[config.mk]
export PLATFORM = ihp-sg13g2
export DESIGN_NAME = tqvp_stevej_wwdt_multi
export DESIGN_NICKNAME = d
export VERILOG_FILES = /design/src/rtl/tqvp_stevej_wwdt_multi.sv
export SDC_FILE = /design/constraint.sdc
export NUM_CORES = 1
export LEC_CHECK = 0
export BUFFER_PORTS_ARGS = -buffer_cell sg13g2_buf_2
export CORE_UTILIZATION = 45
export CTS_CLUSTER_DIAMETER = 100
export DETAILED_ROUTE_END_ITERATION = 7
export PLACE_DENSITY = 0.72
export SYNTH_ARGS = -nofsm -noshare
export SYNTH_HDL_FRONTEND = slang
export SYNTH_SLANG_ARGS = --single-unit
[constraint.sdc]
create_clock -name clk -period 3 [get_ports clk]
set_input_delay 0.3 -clock clk [delete_from_list [all_inputs] [get_ports clk]]
set_output_delay 0.3 -clock clk [all_outputs]
set_load 0.01 [all_outputs]
[src/rtl/tqvp_stevej_wwdt_multi.sv]
`default_nettype none
// ============================================================================
// Module   : tqvp_stevej_wwdt_multi
// Purpose  : Multi-channel windowed watchdog for the TinyQV peripheral bus.
//            Each channel counts prescaler ticks through a CLOSED window
//            (pats are early) and an OPEN window (pats are accepted). It
//            expires when the count reaches WIN_CLOSE without a pat.
//            Faults are sticky write-1-to-clear flags. A per-channel mask
//            lets a flag drive the shared interrupt.
// Revision : 1.0  initial release
// ----------------------------------------------------------------------------
// Ports:
//   clk            in   clock
//   rst_n          in   synchronous active-low reset
//   ui_in[7:0]     in   input PMOD, readable at 0x32
//   uo_out[7:0]    out  [3:0] channel expired, [7:4] channel enabled
//   address[5:0]   in   register address (channel c at c*8, globals at 0x30+)
//   data_in[31:0]  in   write data
//   data_write_n   in   2'b11 = idle, anything else = write
//   data_read_n    in   unused
//   data_out[31:0] out  combinational read data
//   data_ready     out  always 1
//   user_interrupt out  OR of (IRQ_EN & any sticky fault) over channels
// ============================================================================
module tqvp_stevej_wwdt_multi #(
  parameter int         NUM_CH  = 2,
  parameter int         CNT_W   = 24,
  parameter int         PRE_W   = 8,
  parameter logic [7:0] PAT_KEY = 8'h5A
) (
  input  logic        clk,
  input  logic        rst_n,
  input  logic [7:0]  ui_in,
  output logic [7:0]  uo_out,
  input  logic [5:0]  address,
  input  logic [31:0] data_in,
  input  logic [1:0]  data_write_n,
  input  logic [1:0]  data_read_n,
  output logic [31:0] data_out,
  output logic        data_ready,
  output logic        user_interrupt
);

  typedef enum logic [1:0] {
    ST_IDLE    = 2'd0,
    ST_CLOSED  = 2'd1,
    ST_OPEN    = 2'd2,
    ST_EXPIRED = 2'd3
  } ch_state_e;

  localparam logic [5:0] ADDR_PRESCALE = 6'h30;
  localparam logic [5:0] ADDR_IRQ_SUM  = 6'h31;
  localparam logic [5:0] ADDR_UI_IN    = 6'h32;

  logic wr_en;
  assign wr_en      = (data_write_n != 2'b11);
  assign data_ready = 1'b1;

  // --------------------------------------------------------------------------
  // Shared prescaler: one tick every PRESCALE+1 cycles.
  // --------------------------------------------------------------------------
  logic [PRE_W-1:0] prescale_q, prescale_d;
  logic [PRE_W-1:0] pre_cnt_q, pre_cnt_d;
  logic             tick;
  logic             wr_prescale;

  assign wr_prescale = wr_en && (address == ADDR_PRESCALE);

  always_comb begin
    prescale_d = prescale_q;
    pre_cnt_d  = pre_cnt_q + PRE_W'(1);
    tick       = (pre_cnt_q == prescale_q);
    if (wr_prescale) begin
      prescale_d = data_in[PRE_W-1:0];
    end
    // A new prescale value restarts the period from zero.
    if (wr_prescale || tick) begin
      pre_cnt_d = '0;
    end
  end

  always_ff @(posedge clk) begin
    if (!rst_n) begin
      prescale_q <= '0;
      pre_cnt_q  <= '0;
    end else begin
      prescale_q <= prescale_d;
      pre_cnt_q  <= pre_cnt_d;
    end
  end

  // --------------------------------------------------------------------------
  // Channels
  // --------------------------------------------------------------------------
  logic [NUM_CH-1:0]       expired_vec;
  logic [NUM_CH-1:0]       enabled_vec;
  logic [NUM_CH-1:0]       fault_vec;
  logic [NUM_CH-1:0]       irq_vec;
  logic [NUM_CH-1:0][31:0] ch_rd;

  for (genvar c = 0; c < NUM_CH; c++) begin : g_ch
    localparam logic [2:0] CH_IDX = 3'(c);

    ch_state_e        state_q, state_d;
    logic [2:0]       ctrl_q, ctrl_d;         // [0] EN, [1] LOCK, [2] IRQ_EN
    logic [CNT_W-1:0] win_open_q, win_open_d;
    logic [CNT_W-1:0] win_close_q, win_close_d;
    logic [CNT_W-1:0] count_q, count_d;
    logic [2:0]       flags_q, flags_d;       // [0] EARLY, [1] LATE, [2] KEYERR

    logic             hit;
    logic             locked;
    logic             ctrl_wr, pat_wr, st_wr;
    logic             ctrl_takes;
    logic             pat_valid;
    logic             at_close;
    logic [CNT_W-1:0] cnt_inc;
    logic [2:0]       set_flags;
    logic             running;
    logic [31:0]      rd;

    assign hit     = wr_en && (address[5:3] == CH_IDX);
    assign locked  = ctrl_q[1] & ctrl_q[0];
    assign ctrl_wr = hit && (address[2:0] == 3'd0) && !locked;
    assign pat_wr  = hit && (address[2:0] == 3'd3);
    assign st_wr   = hit && (address[2:0] == 3'd4);
    assign running = (state_q == ST_CLOSED) || (state_q == ST_OPEN);

    always_comb begin
      state_d     = state_q;
      ctrl_d      = ctrl_q;
      win_open_d  = win_open_q;
      win_close_d = win_close_q;
      count_d     = count_q;
      set_flags   = 3'b000;
      cnt_inc     = count_q + CNT_W'(1);
      // >= rather than == so that a window shrunk below the live count still
      // expires instead of letting the counter run on and wrap.
      at_close    = (count_q >= win_close_q) || (count_q == {CNT_W{1'b1}});
      pat_valid   = pat_wr && (data_in[7:0] == PAT_KEY) && running;
      ctrl_takes  = ctrl_wr && (!data_in[0] || (state_q == ST_IDLE));

      if (hit && !locked && (address[2:0] == 3'd1)) begin
        win_open_d = data_in[CNT_W-1:0];
      end
      if (hit && !locked && (address[2:0] == 3'd2)) begin
        win_close_d = data_in[CNT_W-1:0];
      end
      if (ctrl_wr) begin
        ctrl_d = data_in[2:0];
      end

      if (pat_wr && (data_in[7:0] != PAT_KEY)) begin
        set_flags[2] = 1'b1;
      end

      if (ctrl_takes) begin
        // Disable, or start from IDLE: either way the count restarts at zero.
        state_d = data_in[0] ? ST_CLOSED : ST_IDLE;
        count_d = '0;
      end else if (pat_valid) begin
        // A pat beats a coincident tick, so it can rescue the last cycle.
        count_d = '0;
        state_d = ST_CLOSED;
        if (state_q == ST_CLOSED) begin
          set_flags[0] = 1'b1;
        end
      end else if (tick && running) begin
        if (at_close) begin
          state_d      = ST_EXPIRED;
          set_flags[1] = 1'b1;
        end else begin
          count_d = cnt_inc;
          if ((state_q == ST_CLOSED) && (cnt_inc > win_open_q)) begin
            state_d = ST_OPEN;
          end
        end
      end

      // Setting a fault has priority over clearing it in the same cycle.
      flags_d = (flags_q & ~(st_wr ? data_in[2:0] : 3'b000)) | set_flags;
    end

    always_ff @(posedge clk) begin
      if (!rst_n) begin
        state_q     <= ST_IDLE;
        ctrl_q      <= '0;
        win_open_q  <= '0;
        win_close_q <= '0;
        count_q     <= '0;
        flags_q     <= '0;
      end else begin
        state_q     <= state_d;
        ctrl_q      <= ctrl_d;
        win_open_q  <= win_open_d;
        win_close_q <= win_close_d;
        count_q     <= count_d;
        flags_q     <= flags_d;
      end
    end

    always_comb begin
      rd = '0;
      if (address[5:3] == CH_IDX) begin
        case (address[2:0])
          3'd0:    rd[2:0]       = ctrl_q;
          3'd1:    rd[CNT_W-1:0] = win_open_q;
          3'd2:    rd[CNT_W-1:0] = win_close_q;
          3'd4:    rd[3:0]       = {running, flags_q};
          3'd5:    rd[CNT_W-1:0] = count_q;
          default: rd            = '0;
        endcase
      end
    end

    assign ch_rd[c]       = rd;
    assign expired_vec[c] = (state_q == ST_EXPIRED);
    assign enabled_vec[c] = ctrl_q[0];
    assign fault_vec[c]   = |flags_q;
    assign irq_vec[c]     = ctrl_q[2] & (|flags_q);
  end

  // --------------------------------------------------------------------------
  // Outputs and read mux
  // --------------------------------------------------------------------------
  logic [3:0] expired4, enabled4;

  always_comb begin
    expired4               = '0;
    enabled4               = '0;
    expired4[NUM_CH-1:0]   = expired_vec;
    enabled4[NUM_CH-1:0]   = enabled_vec;
  end

  assign uo_out         = {enabled4, expired4};
  assign user_interrupt = |irq_vec;

  always_comb begin
    data_out = '0;
    for (int c = 0; c < NUM_CH; c++) begin
      data_out = data_out | ch_rd[c];
    end
    case (address)
      ADDR_PRESCALE: data_out[PRE_W-1:0]  = prescale_q;
      ADDR_IRQ_SUM:  data_out[NUM_CH-1:0] = fault_vec;
      ADDR_UI_IN:    data_out[7:0]        = ui_in;
      default:       ;
    endcase
  end

  logic unused_ok;
  assign unused_ok = &{1'b0, data_read_n, data_in};

endmodule

`default_nettype wire

==> After elaboration in Yosys (flattened, before gate mapping) <==
Cells that the tools add are included.
{ "op_classes": {"n_addsub": 3, "order_cmp": 4, "n_eq_ne": 21, "muxes": 37, "bitwise_logic": 14, "n_reduce_logical": 57} }
{ "ops": {"columns": ["op", "n"], "rows": [
  ["20-bit case mux with 3 select lines", 2],
  ["24-bit by 1-bit adder with 24-bit output, second input constant", 2],
  ["24-bit equality test, second input constant", 2],
  ["24-bit greater-or-equal comparator", 2],
  ["24-bit greater-than comparator", 2],
  ["24-bit two-way mux", 2],
  ["32-bit bitwise OR", 1],
  ["3-bit case mux with 5 select lines", 2],
  ["1-bit logical AND", 29],
  ["2-bit two-way mux", 12],
  ["6-bit equality test, second input constant", 3],
  ["1-bit two-way mux", 13],
  ["6-bit case mux with 2 select lines", 1],
  ["3-bit OR reduction", 4],
  ["8-bit by 1-bit adder with 8-bit output, second input constant", 1],
  ["2-bit equality test, second input constant", 4],
  ["8-bit by 7-bit equality test with 1-bit output, second input constant", 1],
  ["8-bit equality test", 1],
  ["8-bit by 7-bit inequality test with 1-bit output, second input constant", 1],
  ["1-bit case mux with 4 select lines", 2],
  ["2-bit AND reduction", 4],
  ["4-bit nonzero test", 2],
  ["1-bit logical OR", 7],
  ["3-bit AND", 2],
  ["other kinds (16)", 34]
]} }
{ "word_totals": {"ff_bits": 176, "inputBits": 52, "output_inout_bits": 42, "wordCells": 150} }

==> Depth between registers and ports, before layout <==
Gate-level depths: netlist of the first run.
{ "logic_depth": {"depth_word": 8, "mapped_depth": 15} }

==> Least setup slack after synthesis of the first run <==
No wires, ideal clock.
{ "synth_path": {"path_kind": "flip-flop to flip-flop", "from": "reg g_ch[0].count_q[6]", "to": "reg g_ch[0].state_q[1]", "setup_ns": 0.121, "arrival_ns": 1.785, "t_required_ns": 2.879, "path_slack_ns": 1.094, "path_stages_with_launch": 16, "n_path_buf": 5, "cell_sequence": "dfrbpq_1 -> buf_16 -> nand4_1 -> buf_4 -> nor3_1 -> buf_2 -> nand4_1 -> buf_2 -> mux2_1 -> mux2_1 -> or4_1 -> buf_4 -> nor4_1 -> nand3_1 -> and4_1 -> nand2b_1"} }
{ "synth_via": {"elab_chain_cells": 6} }
{ "synth_rtl": {"columns": ["element", "line", "text"], "rows": [
  ["start: declaration", "108", "logic [CNT_W-1:0] count_q, count_d;"],
  ["start signal: assignment", "197", "count_q <= count_d;"],
  ["branches (longest 6 deep; another with 24-bit by 1-bit adder with 24-bit output)", null, null],
  ["end signal: assignment", "193", "state_q <= state_d;"],
  ["end: declaration", "104", "ch_state_e state_q, state_d;"]
]} }
Parallel ways; which one is timed is not known. The select of a mux whose other input is x is not followed.
A chain may end at the register's enable or synchronous reset.

==> Worst setup path after layout of the first run <==
{ "layout_path": {"from": "reg g_ch[1].count_q[1]", "to": "reg g_ch[1].state_q[0]"} }
{ "layout_via": {"elab_chain_cells": 6} }
{ "layout_rtl": {"columns": ["element", "line"], "rows": [
  ["start: declaration", "108"],
  ["start signal: assignment", "197"],
  ["branches (longest 6 deep; another with 24-bit by 1-bit adder with 24-bit output)", null],
  ["end signal: assignment", "193"],
  ["end: declaration", "104"]
]} }
Parallel ways; which one is timed is not known. The select of a mux whose other input is x is not followed.

==> results.md, run 1 <==
- Die X: roughly 270 um
- Global-route wire length before repair: 90.0 mm
- Synth area leader: dfrbpq_1
- Pint: between 0.004 and 0.005 W
- Register area share after synthesis: 0.334
- GP Congestion: approximately 0.54
- Multi-input gate area: ~0.014 sq mm
- Synth area leaders: dfrbpq_1, a21oi_1, buf_1, mux2_1, nand2b_1
- Placeable core region: ~0.056 sq mm
- Maximum Capacitance Violations: 0
- Post-Place Cells: ~2100
- Die area: approximately 0.075 sq mm
- CTS Hold Bufs: 0
- Metal3 wire len: about 25 mm
- Switching Share: 0.192
- Skew-Pair Late Insertion Delay: between 300 and 400 ps
- Commonest non-fill, non-tap cell in the layout: tiehi
- RSZ-0062 raised after global routing: false
- Setup TNS: 0 ps
- Final ANT Viol Nets: 0
- Most frequent cells in the layout: tiehi, dfrbpq_1, nand2_1
- PD cells: ~220 mW/mm^2
- Post-CTS Setup Inserts: 0
- Clock Power Share: 0.394
- Drt initial violations: between 1000 and 1500
- Comb pwr share: 0.075
- Status: finished, violations left
- TritonCTS clock tree: built
- Synthesized cell area: ~0.026 sq mm
- Area growth, synth to finish: 8.90%
- YS warnings: 1
- Share of cells above drive strength 1: 0.0615
- Vias in the first global route: about 13000
- Most used DFF post-synth: dfrbpq_1
- Tcrit/Tclk final: 0.867
- Worst-path clk slew: around 30 ps
- Die height: approximately 270 um
- Num CTS Buffers: between 40 and 50
- Total GRT Usage: 0.0999
- Highest metal used: Metal5
- Psw: approximately 0.0012 W
- Register area: between 0.008 and 0.009 sq mm
- First-pass DRT Iterations: 5
- Setup crit end kind: register
- Starting Density: 0.461
- Max-fanout violation count: 1
- # fillers: around 3400
- Setup violators final: 0
- Synth Register Bits: roughly 180
- Worst Path Max Fanout: 8
- Routed vias: between 10000 and 15000
- Pre-CTS setup slack: around 490 ps
- Post-route DRC: 0
- Min-Delay Path Class: in2reg
- Row cnt: 62
- Post-Syn Instances: around 1900
- Drt wl/cell: between 20 and 30 um
- PostCTS Resize Cnt: 0
- Startpoint Class: register
- Worst VDD drop: about 3.6 mV
- Seq pwr share: 0.531
- Final WS setup: roughly 400 ps
- Antenna violations before repair: 0
- Fin. Hold Viols: 0
- Well Taps: 0
- DR WL Metal4: 3.26 mm
- DRT Metal2 WL: between 20 and 30 mm
- Synth Area per Inst: 13.4 sq um
- Yosys cell types: 38
- WP data required: approximately 3300 ps
- Crit path time final: ~2600 ps
- CTS root buffer: buf_8
- Clk buf depth: 3
- P_leak: approximately 1800 nW
- Avg Vias per Cell: about 6.4
- Antenna diodes: 0
- Ports: 94
- Clock Skews: ~8.8 ps
- HPWL after DPL: between 40 and 50 mm
- Total clock sinks: roughly 180
- Grt total ovfl: 0
- Max Freq: 384 MHz
- Fin. max-slew vios: 0
- H-tree levels: 5
- Largest net degree at the start of global routing: 17
- PortBufs: 70
- Failing checks: fanout limit
- Post-Route WL: 58.3 mm
- Non-filler cells, final: approximately 2100
- WS Path Type: reg2reg
- Layout Nets: 2169
- Max-slew headroom: 0.751
- Yosys top cell area share: 0.334
- CP arrival: about 2900 ps
- Worst slew pin tran: 625 ps
-- metal layers --
layer   vias up  track usage
Metal3      572        0.154
Metal5        -            0
Metal1     6850            -
Metal2     6175        0.253
Metal4        9      0.00255
-- final cells by class --
type / count / share of cell area
Sequential cell: 176 / 0.307
Timing Repair Buffer: 230 / 0.0640
Multi-Input combinational cell: 1402 / 0.510
Clock buffer: 49 / 0.0535
Tie cell: 189 / 0.0488
Clock inverter: 16 / 0.00310
Inverter: 69 / 0.0134
-- final timing paths --
kind	depth (start not counted)	start	slack [ps]	to
worst max register to register	11	g_ch[1].count_q[1]	400	g_ch[1].state_q[0]
worst min-delay path	3	data_in[11]	140	g_ch[0].win_close_q[11]
worst max-delay path	11	g_ch[1].count_q[1]	400	g_ch[1].state_q[0]
worst min register to register	2	g_ch[1].win_open_q[14]	330	g_ch[1].win_open_q[14]
-- power groups by stage --
| stage | Combinational, W | Sequential [W] | Clock [W] |
|---|---|---|---|
| after floorplan | 0.000338 | 0.00328 | 0 |
| after global placement | 0.000450 | 0.00331 | 0 |
| after detailed placement | 0.000454 | 0.00331 | 0 |
| after CTS | 0.000455 | 0.00328 | 0.00246 |
| after global routing | 0.000513 | 0.00328 | 0.00257 |
| final | 0.000464 | 0.00328 | 0.00244 |
-- logic make-up after synthesis --
family          count (synthesis)  share of synthesized area
simple gates                  820                      0.285
compound gates                412                      0.161
buf+inv                       343                      0.109
flops                         176                      0.334
xor+xnor                       91                     0.0512
mux                            79                     0.0594
other cells                     2                   0.000563
-- synthesized netlist by cell type (5+ instances only) --
master	count
a22oi_1	75
dfrbpq_1	176
nand4_1	48
or4_1	7
xor2_1	16
or3_1	12
a21o_1	20
buf_8	11
nor3_1	36
nor4_2	7
nand2_1	169
xnor2_1	75
nand2b_1	147
and2_1	52
and3_1	9
nor2b_1	71
buf_1	191
o21ai_1	123
and4_1	13
a21oi_1	157
buf_4	21
mux2_1	74
nor2_1	143
or2_1	15
inv_1	69
mux4_1	5
nor4_1	32
nand3_1	46
a221oi_1	35
nand3b_1	11
buf_2	50
-- state kept, by name, summed over array words and instances, names as in the netlist --
register	flops
pre_cnt_q	8
g_ch.win_close_q	48
g_ch.ctrl_q	6
g_ch.win_open_q	48
g_ch.count_q	48
g_ch.state_q	4
prescale_q	8
g_ch.flags_q	6
-- critical path, stage by stage, from the launching register on --
cell	delay, ps
dfrbpq_1	250
nand4_1	320
buf_1	210
nor4_1	540
xnor2_1	200
a221oi_1	130
nor4_1	150
a221oi_1	120
o21ai_1	140
o21ai_1	110
nor2_1	110
mux2_1	180
-- stage by stage --
step	utilization	total power, W	cell area, sq um	hold WS (ps)
4_1_cts	0.502	0.00620	28100	95.6
2_1_floorplan	-	0.00362	27200	292
6_report	0.502	0.00619	28100	136
3_5_place_dp	0.473	0.00377	26500	309
3_3_place_gp	0.473	0.00376	26500	307
5_1_grt	0.502	0.00637	28100	96.8
(Power assumes the default switching activity.)
==> run 2: changes to the inputs <==
--- a/config.mk
+++ b/config.mk
@@ -6,10 +6,10 @@
 export NUM_CORES = 1
 export LEC_CHECK = 0
 export BUFFER_PORTS_ARGS = -buffer_cell sg13g2_buf_2
-export CORE_UTILIZATION = 45
+export CORE_UTILIZATION = 40
 export CTS_CLUSTER_DIAMETER = 100
 export DETAILED_ROUTE_END_ITERATION = 7
-export PLACE_DENSITY = 0.72
+export PLACE_DENSITY = 0.67
 export SYNTH_ARGS = -nofsm -noshare
 export SYNTH_HDL_FRONTEND = slang
 export SYNTH_SLANG_ARGS = --single-unit
==> run 2 against run 1 <==
The flow still finishes with violations (fanout limit). Register-to-register slack about the same. Total power shrank 0.60%. Critical path type unchanged. Clock skew down 2.4 ps. First-iteration DRC count fell by 26%. Highest routed layer unchanged. Critical endpoint unchanged.
==> results.md, run 2 (synthesized netlist as in run 1, its figures left out) <==
- Placeable core region: 0.0632 sq mm (+13%)
- Worst slew pin tran: 659 ps (+34.4 ps)
- Crit path time final: 2590 ps (-10.7 ps)
- Drt initial violations: 974 (-26%)
- Num CTS Buffers: 49 (unchanged)
- WS Path Type: reg2reg
- Setup violators final: 0 (unchanged)
- Core Util, Final: 0.443 (-0.0582)
- Tcrit/Tclk final: 0.864 (-0.00357)
- Design area: 0.0280 sq mm (-0.23%)
- Worst-path clk slew: 30 ps (about the same)
- Largest net degree at the start of global routing: 17 (unchanged)
- PD cells: 219 mW/mm^2 (-0.38%)
- CTS root buffer: buf_8
- Row cnt: 66 (+6.5%)
- Registers with the most flip-flops: g_ch.count_q (48), g_ch.win_close_q (48), g_ch.win_open_q (48)
- Slowest CP cell: nor4_1
- Post-route DRC: 0 (unchanged)
- Layout Nets: 2160 (-0.41%)
- Maximum Capacitance Violations: 0 (unchanged)
- Post-Route WL: 57.3 mm (-1.7%)
- Final ANT Viol Nets: 0 (unchanged)
- Share of cells above drive strength 1: 0.0622 (+0.000732)
- Ports: 94 (unchanged)
- Grt total ovfl: 0 (unchanged)
- Switching Share: 0.187 (-0.00461)
- Post-DP Area: 0.0264 sq mm (-0.24%)
- RSZ-0062 raised after global routing: false
- Max-fanout violation count: 1 (unchanged)
- CP peak stage delay: 570 ps (+30 ps)
- Well Taps: 0 (unchanged)
- Seq pwr share: 0.534 (+0.003)
- Drt wl/cell: 27.0 um (-1.2%)
- Post-CTS Setup Inserts: 0 (unchanged)
- First-pass DRT Iterations: 5 (unchanged)
- Most frequent cells in the layout: tiehi, dfrbpq_1, nand2_1
- WP data required: 3260 ps (about the same)
- Fin. Hold Viols: 0 (unchanged)
- Routed vias: 13400 (-1.7%)
- Avg Vias per Cell: 6.31 (-1.2%)
- Status: finished, violations left
- Worst Path Max Fanout: 8 (unchanged)
- Final hold slack: 129 ps (-7.23 ps)
- CP arrival: 2850 ps (about the same)
- HPWL after DPL: 46.0 mm (-0.35%)
- Die height: 289 um (+5.3%)
- Setup TNS: 0 ps (unchanged)
- Vias in the first global route: 13000 (-1.8%)
- Psw: 0.00115 W (-3.0%)
- CTS Hold Bufs: 0 (unchanged)
- Startpoint Class: register
- Worst VDD drop: 3.30 mV (-8.6%)
- P_leak: 2300 nW (+25%)
- GP Congestion: 0.510 (-5.7%)
- Area growth, synth to finish: 8.65%
- Commonest non-fill, non-tap cell in the layout: tiehi
- CP Cell Sequence: nand4_1 > buf_1 > nor4_1 > xnor2_1 > a221oi_1 > nor4_1 > a221oi_1 > o21ai_1 > o21ai_1 > nor2_1 > mux2_1
- Pint: 0.00500 W (about the same)
- Total GRT Usage: 0.0889 (-0.0110)
- Min-Delay Path Class: in2reg
- Clock Skews: 6.44 ps (-2.36 ps)
- Global-route wire length before repair: 88.8 mm (-1.4%)
- Skew-Pair Late Insertion Delay: 380 ps (about the same)
- Failing checks: fanout limit
- PostCTS Resize Cnt: 0 (unchanged)
- Total clock sinks: 176 (unchanged)
- PortBufs: 70 (unchanged)
- Clk buf depth: 3 (unchanged)
- H-tree levels: 5 (unchanged)
- # fillers: 3953 (+17%)
- Antenna diodes: 0 (unchanged)
- Max-slew headroom: 0.737 (-0.0137)
- Multi-input gate area: 0.0143 sq mm (unchanged)
- Comb pwr share: 0.073 (-0.002)
- Max Freq: 386 MHz (+0.41%)
- Starting Density: 0.408 (-0.0525)
- Setup crit end kind: register
- Register area: 0.00862 sq mm (unchanged)
- Clock Power Share: 0.393 (about the same)
- Die area: 0.0835 sq mm (+11%)
- Fin. max-slew vios: 0 (unchanged)
- Die X: 289 um (+5.3%)
- Antenna violations before repair: 0 (unchanged)
- TritonCTS clock tree: built
run 2: changes by cell type in the layout (fill, tap and decap cells not counted), sizes merged:
cell and change:
buf -9
run 2: metal layers:
| layer | GRT usage | wire length [um] | up-vias |
|---|---|---|---|
| Metal5 | 0 | 48 | - |
| Metal4 | 0.0000511 | 2830 | 6 |
| Metal3 | 0.141 | 25300 | 469 |
| Metal2 | 0.223 | 29200 | 6070 |
| Metal1 | - | - | 6836 |
run 2: final cells by class:
type                       instances  share of cell area
clock buffer                      49              0.0536
sequential                       176               0.307
timing repair buffer             221              0.0619
inverter                          69              0.0134
tie                              189              0.0489
multi-input combinational       1402               0.512
clock inverter                    16             0.00311
run 2: metrics by stage:
| stage | total power (W) | setup WS, ps | cells |
|---|---|---|---|
| 2_1_floorplan | 0.00362 | 1090 | 2110 |
| 3_3_place_gp | 0.00375 | 523 | 2057 |
| 3_5_place_dp | 0.00375 | 496 | 2057 |
| 4_1_cts | 0.00618 | 483 | 2122 |
| 5_1_grt | 0.00634 | 208 | 2122 |
| 6_report | 0.00615 | 409 | 2122 |
run 2: path summary, 6_finish.rpt:
path              depth (start not counted)                       to               startpoint  slack [ps]
setup / recovery                         11       g_ch[1].state_q[0]       g_ch[1].count_q[7]         410
setup reg to reg                         11       g_ch[1].state_q[0]       g_ch[1].count_q[7]         410
hold reg to reg                           2  g_ch[0].win_close_q[21]  g_ch[0].win_close_q[21]         320
hold / removal                            3  g_ch[0].win_close_q[11]              data_in[11]         130
run 2: power by group through the flow:
stage	Sequential, W	Clock [W]	Combinational, W
floorplan	0.00328	0	0.000338
global placement	0.00331	0	0.000436
detailed placement	0.00331	0	0.000441
CTS	0.00328	0.00245	0.000443
global route	0.00329	0.00256	0.000498
finish	0.00328	0.00242	0.000451
run 2: critical path, delay by kind of cell, from the launching register on:
family          cells  cell delay [ps]
flops               1              290
buf+inv             1              200
mux                 1              180
compound gates      4              480
simple gates        4             1120
xor+xnor            1              210
==> run 3: changes to the inputs <==
--- a/config.mk
+++ b/config.mk
@@ -6,10 +6,10 @@
 export NUM_CORES = 1
 export LEC_CHECK = 0
 export BUFFER_PORTS_ARGS = -buffer_cell sg13g2_buf_2
-export CORE_UTILIZATION = 40
+export CORE_UTILIZATION = 34
 export CTS_CLUSTER_DIAMETER = 100
 export DETAILED_ROUTE_END_ITERATION = 7
-export PLACE_DENSITY = 0.67
+export PLACE_DENSITY = 0.6
 export SYNTH_ARGS = -nofsm -noshare
 export SYNTH_HDL_FRONTEND = slang
 export SYNTH_SLANG_ARGS = --single-unit
==> run 3 against run 2 <==
The run still ends with fanout limit unresolved. Clock-buffer cell count unchanged. Global-route usage down 0.78 points. Highest routed layer unchanged. Sequential share of layout area about the same. Setup slack better by 83 ps. Total power up 0.64%. Design area about the same. Largest power group unchanged. Worst hold slack better by 7.7 ps. Clock skew down 0.95 ps. Clock power about the same. Non-clock buffer count up 1.
==> results.md, run 3 (synthesized netlist as in run 1, its figures left out) <==
- Ports: 94 (unchanged)
- Antenna violations before repair: 0 (unchanged)
- CTS Hold Bufs: 0 (unchanged)
- Maximum Capacitance Violations: 0 (unchanged)
- Max Freq: 399 MHz (+3.3%)
- RSZ-0062 raised after global routing: false
- Fin. Hold Viols: 0 (unchanged)
- Placeable core region: 0.0749 sq mm (+18%)
- Avg Vias per Cell: 6.34 (+0.54%)
- Worst slew pin tran: 568 ps (-90.5 ps)
- Area growth, synth to finish: 8.76% (about the same)
- Clock Power Share: 0.395 (+0.002)
- Final WS setup: 492 ps (+82.8 ps)
- Pint: 0.00500 W (about the same)
- Startpoint Class: register
- Setup crit end kind: register
- Drt wl/cell: 28.7 um (+6.4%)
- Vias in the first global route: 13200 (+1.2%)
- Post-CTS Setup Inserts: 0 (unchanged)
- Status: finished, violations left
- Pre-CTS setup slack: 557 ps (+60.6 ps)
- CP peak stage delay: 320 ps (-250 ps)
- PostCTS Resize Cnt: 0 (unchanged)
- Non-filler cells, final: 2123 (+0.047%)
- Clock Skews: 5.49 ps (-0.952 ps)
- Registers with the most flip-flops: g_ch.count_q (48), g_ch.win_close_q (48), g_ch.win_open_q (48)
- P_leak: 3010 nW (+31%)
- Post-Place Cells: 2058 (+0.049%)
- Commonest non-fill, non-tap cell in the layout: tiehi
- Max-fanout violation count: 1 (unchanged)
- CP Cell Sequence: nand4_1 > buf_1 > nor4_1 > buf_1 > xnor2_1 > a221oi_1 > nor4_1 > a221oi_1 > o21ai_1 > o21ai_1 > nor2_1 > mux2_1
- Seq pwr share: 0.530 (-0.004)
- CP arrival: 2770 ps (-80 ps)
- Max-slew headroom: 0.773 (+0.0361)
- Starting Density: 0.345 (-0.0634)
- Comb pwr share: 0.075 (+0.002)
- Final ANT Viol Nets: 0 (unchanged)
- Antenna diodes: 0 (unchanged)
- Global-route wire length before repair: 92.9 mm (+4.6%)
- Clk buf depth: 3 (unchanged)
- Post-Route WL: 61.0 mm (+6.5%)
- Total clock sinks: 176 (unchanged)
- Num CTS Buffers: 49 (unchanged)
- Layout Nets: 2161 (+0.046%)
- Switching Share: 0.192 (+0.00488)
- Most frequent cells in the layout: tiehi, dfrbpq_1, nand2_1
- Drt initial violations: 979 (+0.51%)
- Share of cells above drive strength 1: 0.0636 (+0.00138)
- First-pass DRT Iterations: 5 (unchanged)
- TritonCTS clock tree: built
- Post-route DRC: 0 (unchanged)
- DRT Metal2 WL: 31.2 mm (+7.1%)
- Setup TNS: 0 ps (unchanged)
- Slowest CP cell: nand4_1
- Total GRT Usage: 0.0811 (-0.00783)
- WP data required: 3260 ps (about the same)
- Die area: 0.0964 sq mm (+15%)
- GP Congestion: 0.519 (+1.9%)
- Die X: 311 um (+7.4%)
- Skew-Pair Late Insertion Delay: 380 ps (about the same)
- Metal3 wire len: 26.8 mm (+5.9%)
- H-tree levels: 5 (unchanged)
- DR WL Metal4: 2.92 mm (+3.1%)
- Routed vias: 13500 (+0.58%)
- Failing checks: fanout limit
- Well Taps: 0 (unchanged)
- Grt total ovfl: 0 (unchanged)
- Tcrit/Tclk final: 0.836 (-0.0276)
- Fin. max-slew vios: 0 (unchanged)
- PD cells: 221 mW/mm^2 (+0.54%)
- CTS root buffer: buf_8
- Worst-path clk slew: 30 ps (about the same)
- PortBufs: 70 (unchanged)
- Largest net degree at the start of global routing: 17 (unchanged)
- Min-Delay Path Class: in2reg
- Highest metal used: Metal5
- Worst VDD drop: 16.9 mV (+410%)
- Worst Path Max Fanout: 8 (unchanged)
- Psw: 0.00119 W (+3.3%)
- Setup violators final: 0 (unchanged)
- HPWL after DPL: 48.4 mm (+5.2%)
- Die height: 311 um (+7.4%)
- Row cnt: 72 (+9.1%)
- WS Path Type: reg2reg
- Crit path time final: 2510 ps (-82.8 ps)
[run 3: power groups by stage]
stage / Combinational, W / Sequential, W / Clock [W]
4_1_cts: 0.000456 / 0.00328 / 0.00247
3_3_place_gp: 0.000450 / 0.00331 / 0
5_1_grt: 0.000510 / 0.00328 / 0.00258
3_5_place_dp: 0.000454 / 0.00331 / 0
2_1_floorplan: 0.000338 / 0.00328 / 0
6_report: 0.000462 / 0.00328 / 0.00245
[run 3: area by class of cell]
class | count | area, sq um
multi-input cells | 1402 | 14300
repair buffers | 222 | 1760
tie cells | 189 | 1370
inverters | 69 | 376
clock inverters | 16 | 87.1
flip-flops and latches | 176 | 8620
fillers | 4860 | 46800
clock buffers | 49 | 1500
[run 3: per-layer routing]
| layer | global-route usage | vias to the layer above |
|---|---|---|
| Metal1 | - | 6835 |
| Metal4 | 0.00333 | 11 |
| Metal5 | 0 | - |
| Metal3 | 0.129 | 441 |
| Metal2 | 0.200 | 6172 |
[run 3: worst paths after layout]
path,start,endpoint,slack [ps],cells after the start
hold reg to reg,g_ch[1].count_q[21],g_ch[1].count_q[21],320,2
setup / recovery,g_ch[1].count_q[7],g_ch[1].state_q[0],490,12
setup reg to reg,g_ch[1].count_q[7],g_ch[1].state_q[0],490,12
hold / removal,data_in[11],g_ch[0].win_close_q[11],140,3
[run 3: per-stage QoR]
stage / utilization / instance area (sq um) / hold slack, ps / total power [W]
2_1_floorplan: - / 27200 / 292 / 0.00362
3_3_place_gp: 0.354 / 26500 / 315 / 0.00376
3_5_place_dp: 0.354 / 26500 / 319 / 0.00376
4_1_cts: 0.375 / 28100 / 92.6 / 0.00621
5_1_grt: 0.375 / 28100 / 105 / 0.00638
6_report: 0.375 / 28100 / 137 / 0.00619
[run 3: critical path, delay by kind of cell, from the launching register on]
kind / cells / cell delay [ps]
flops: 1 / 290
xor+xnor: 1 / 130
mux: 1 / 180
compound gates: 4 / 450
simple gates: 4 / 900
buf+inv: 2 / 440
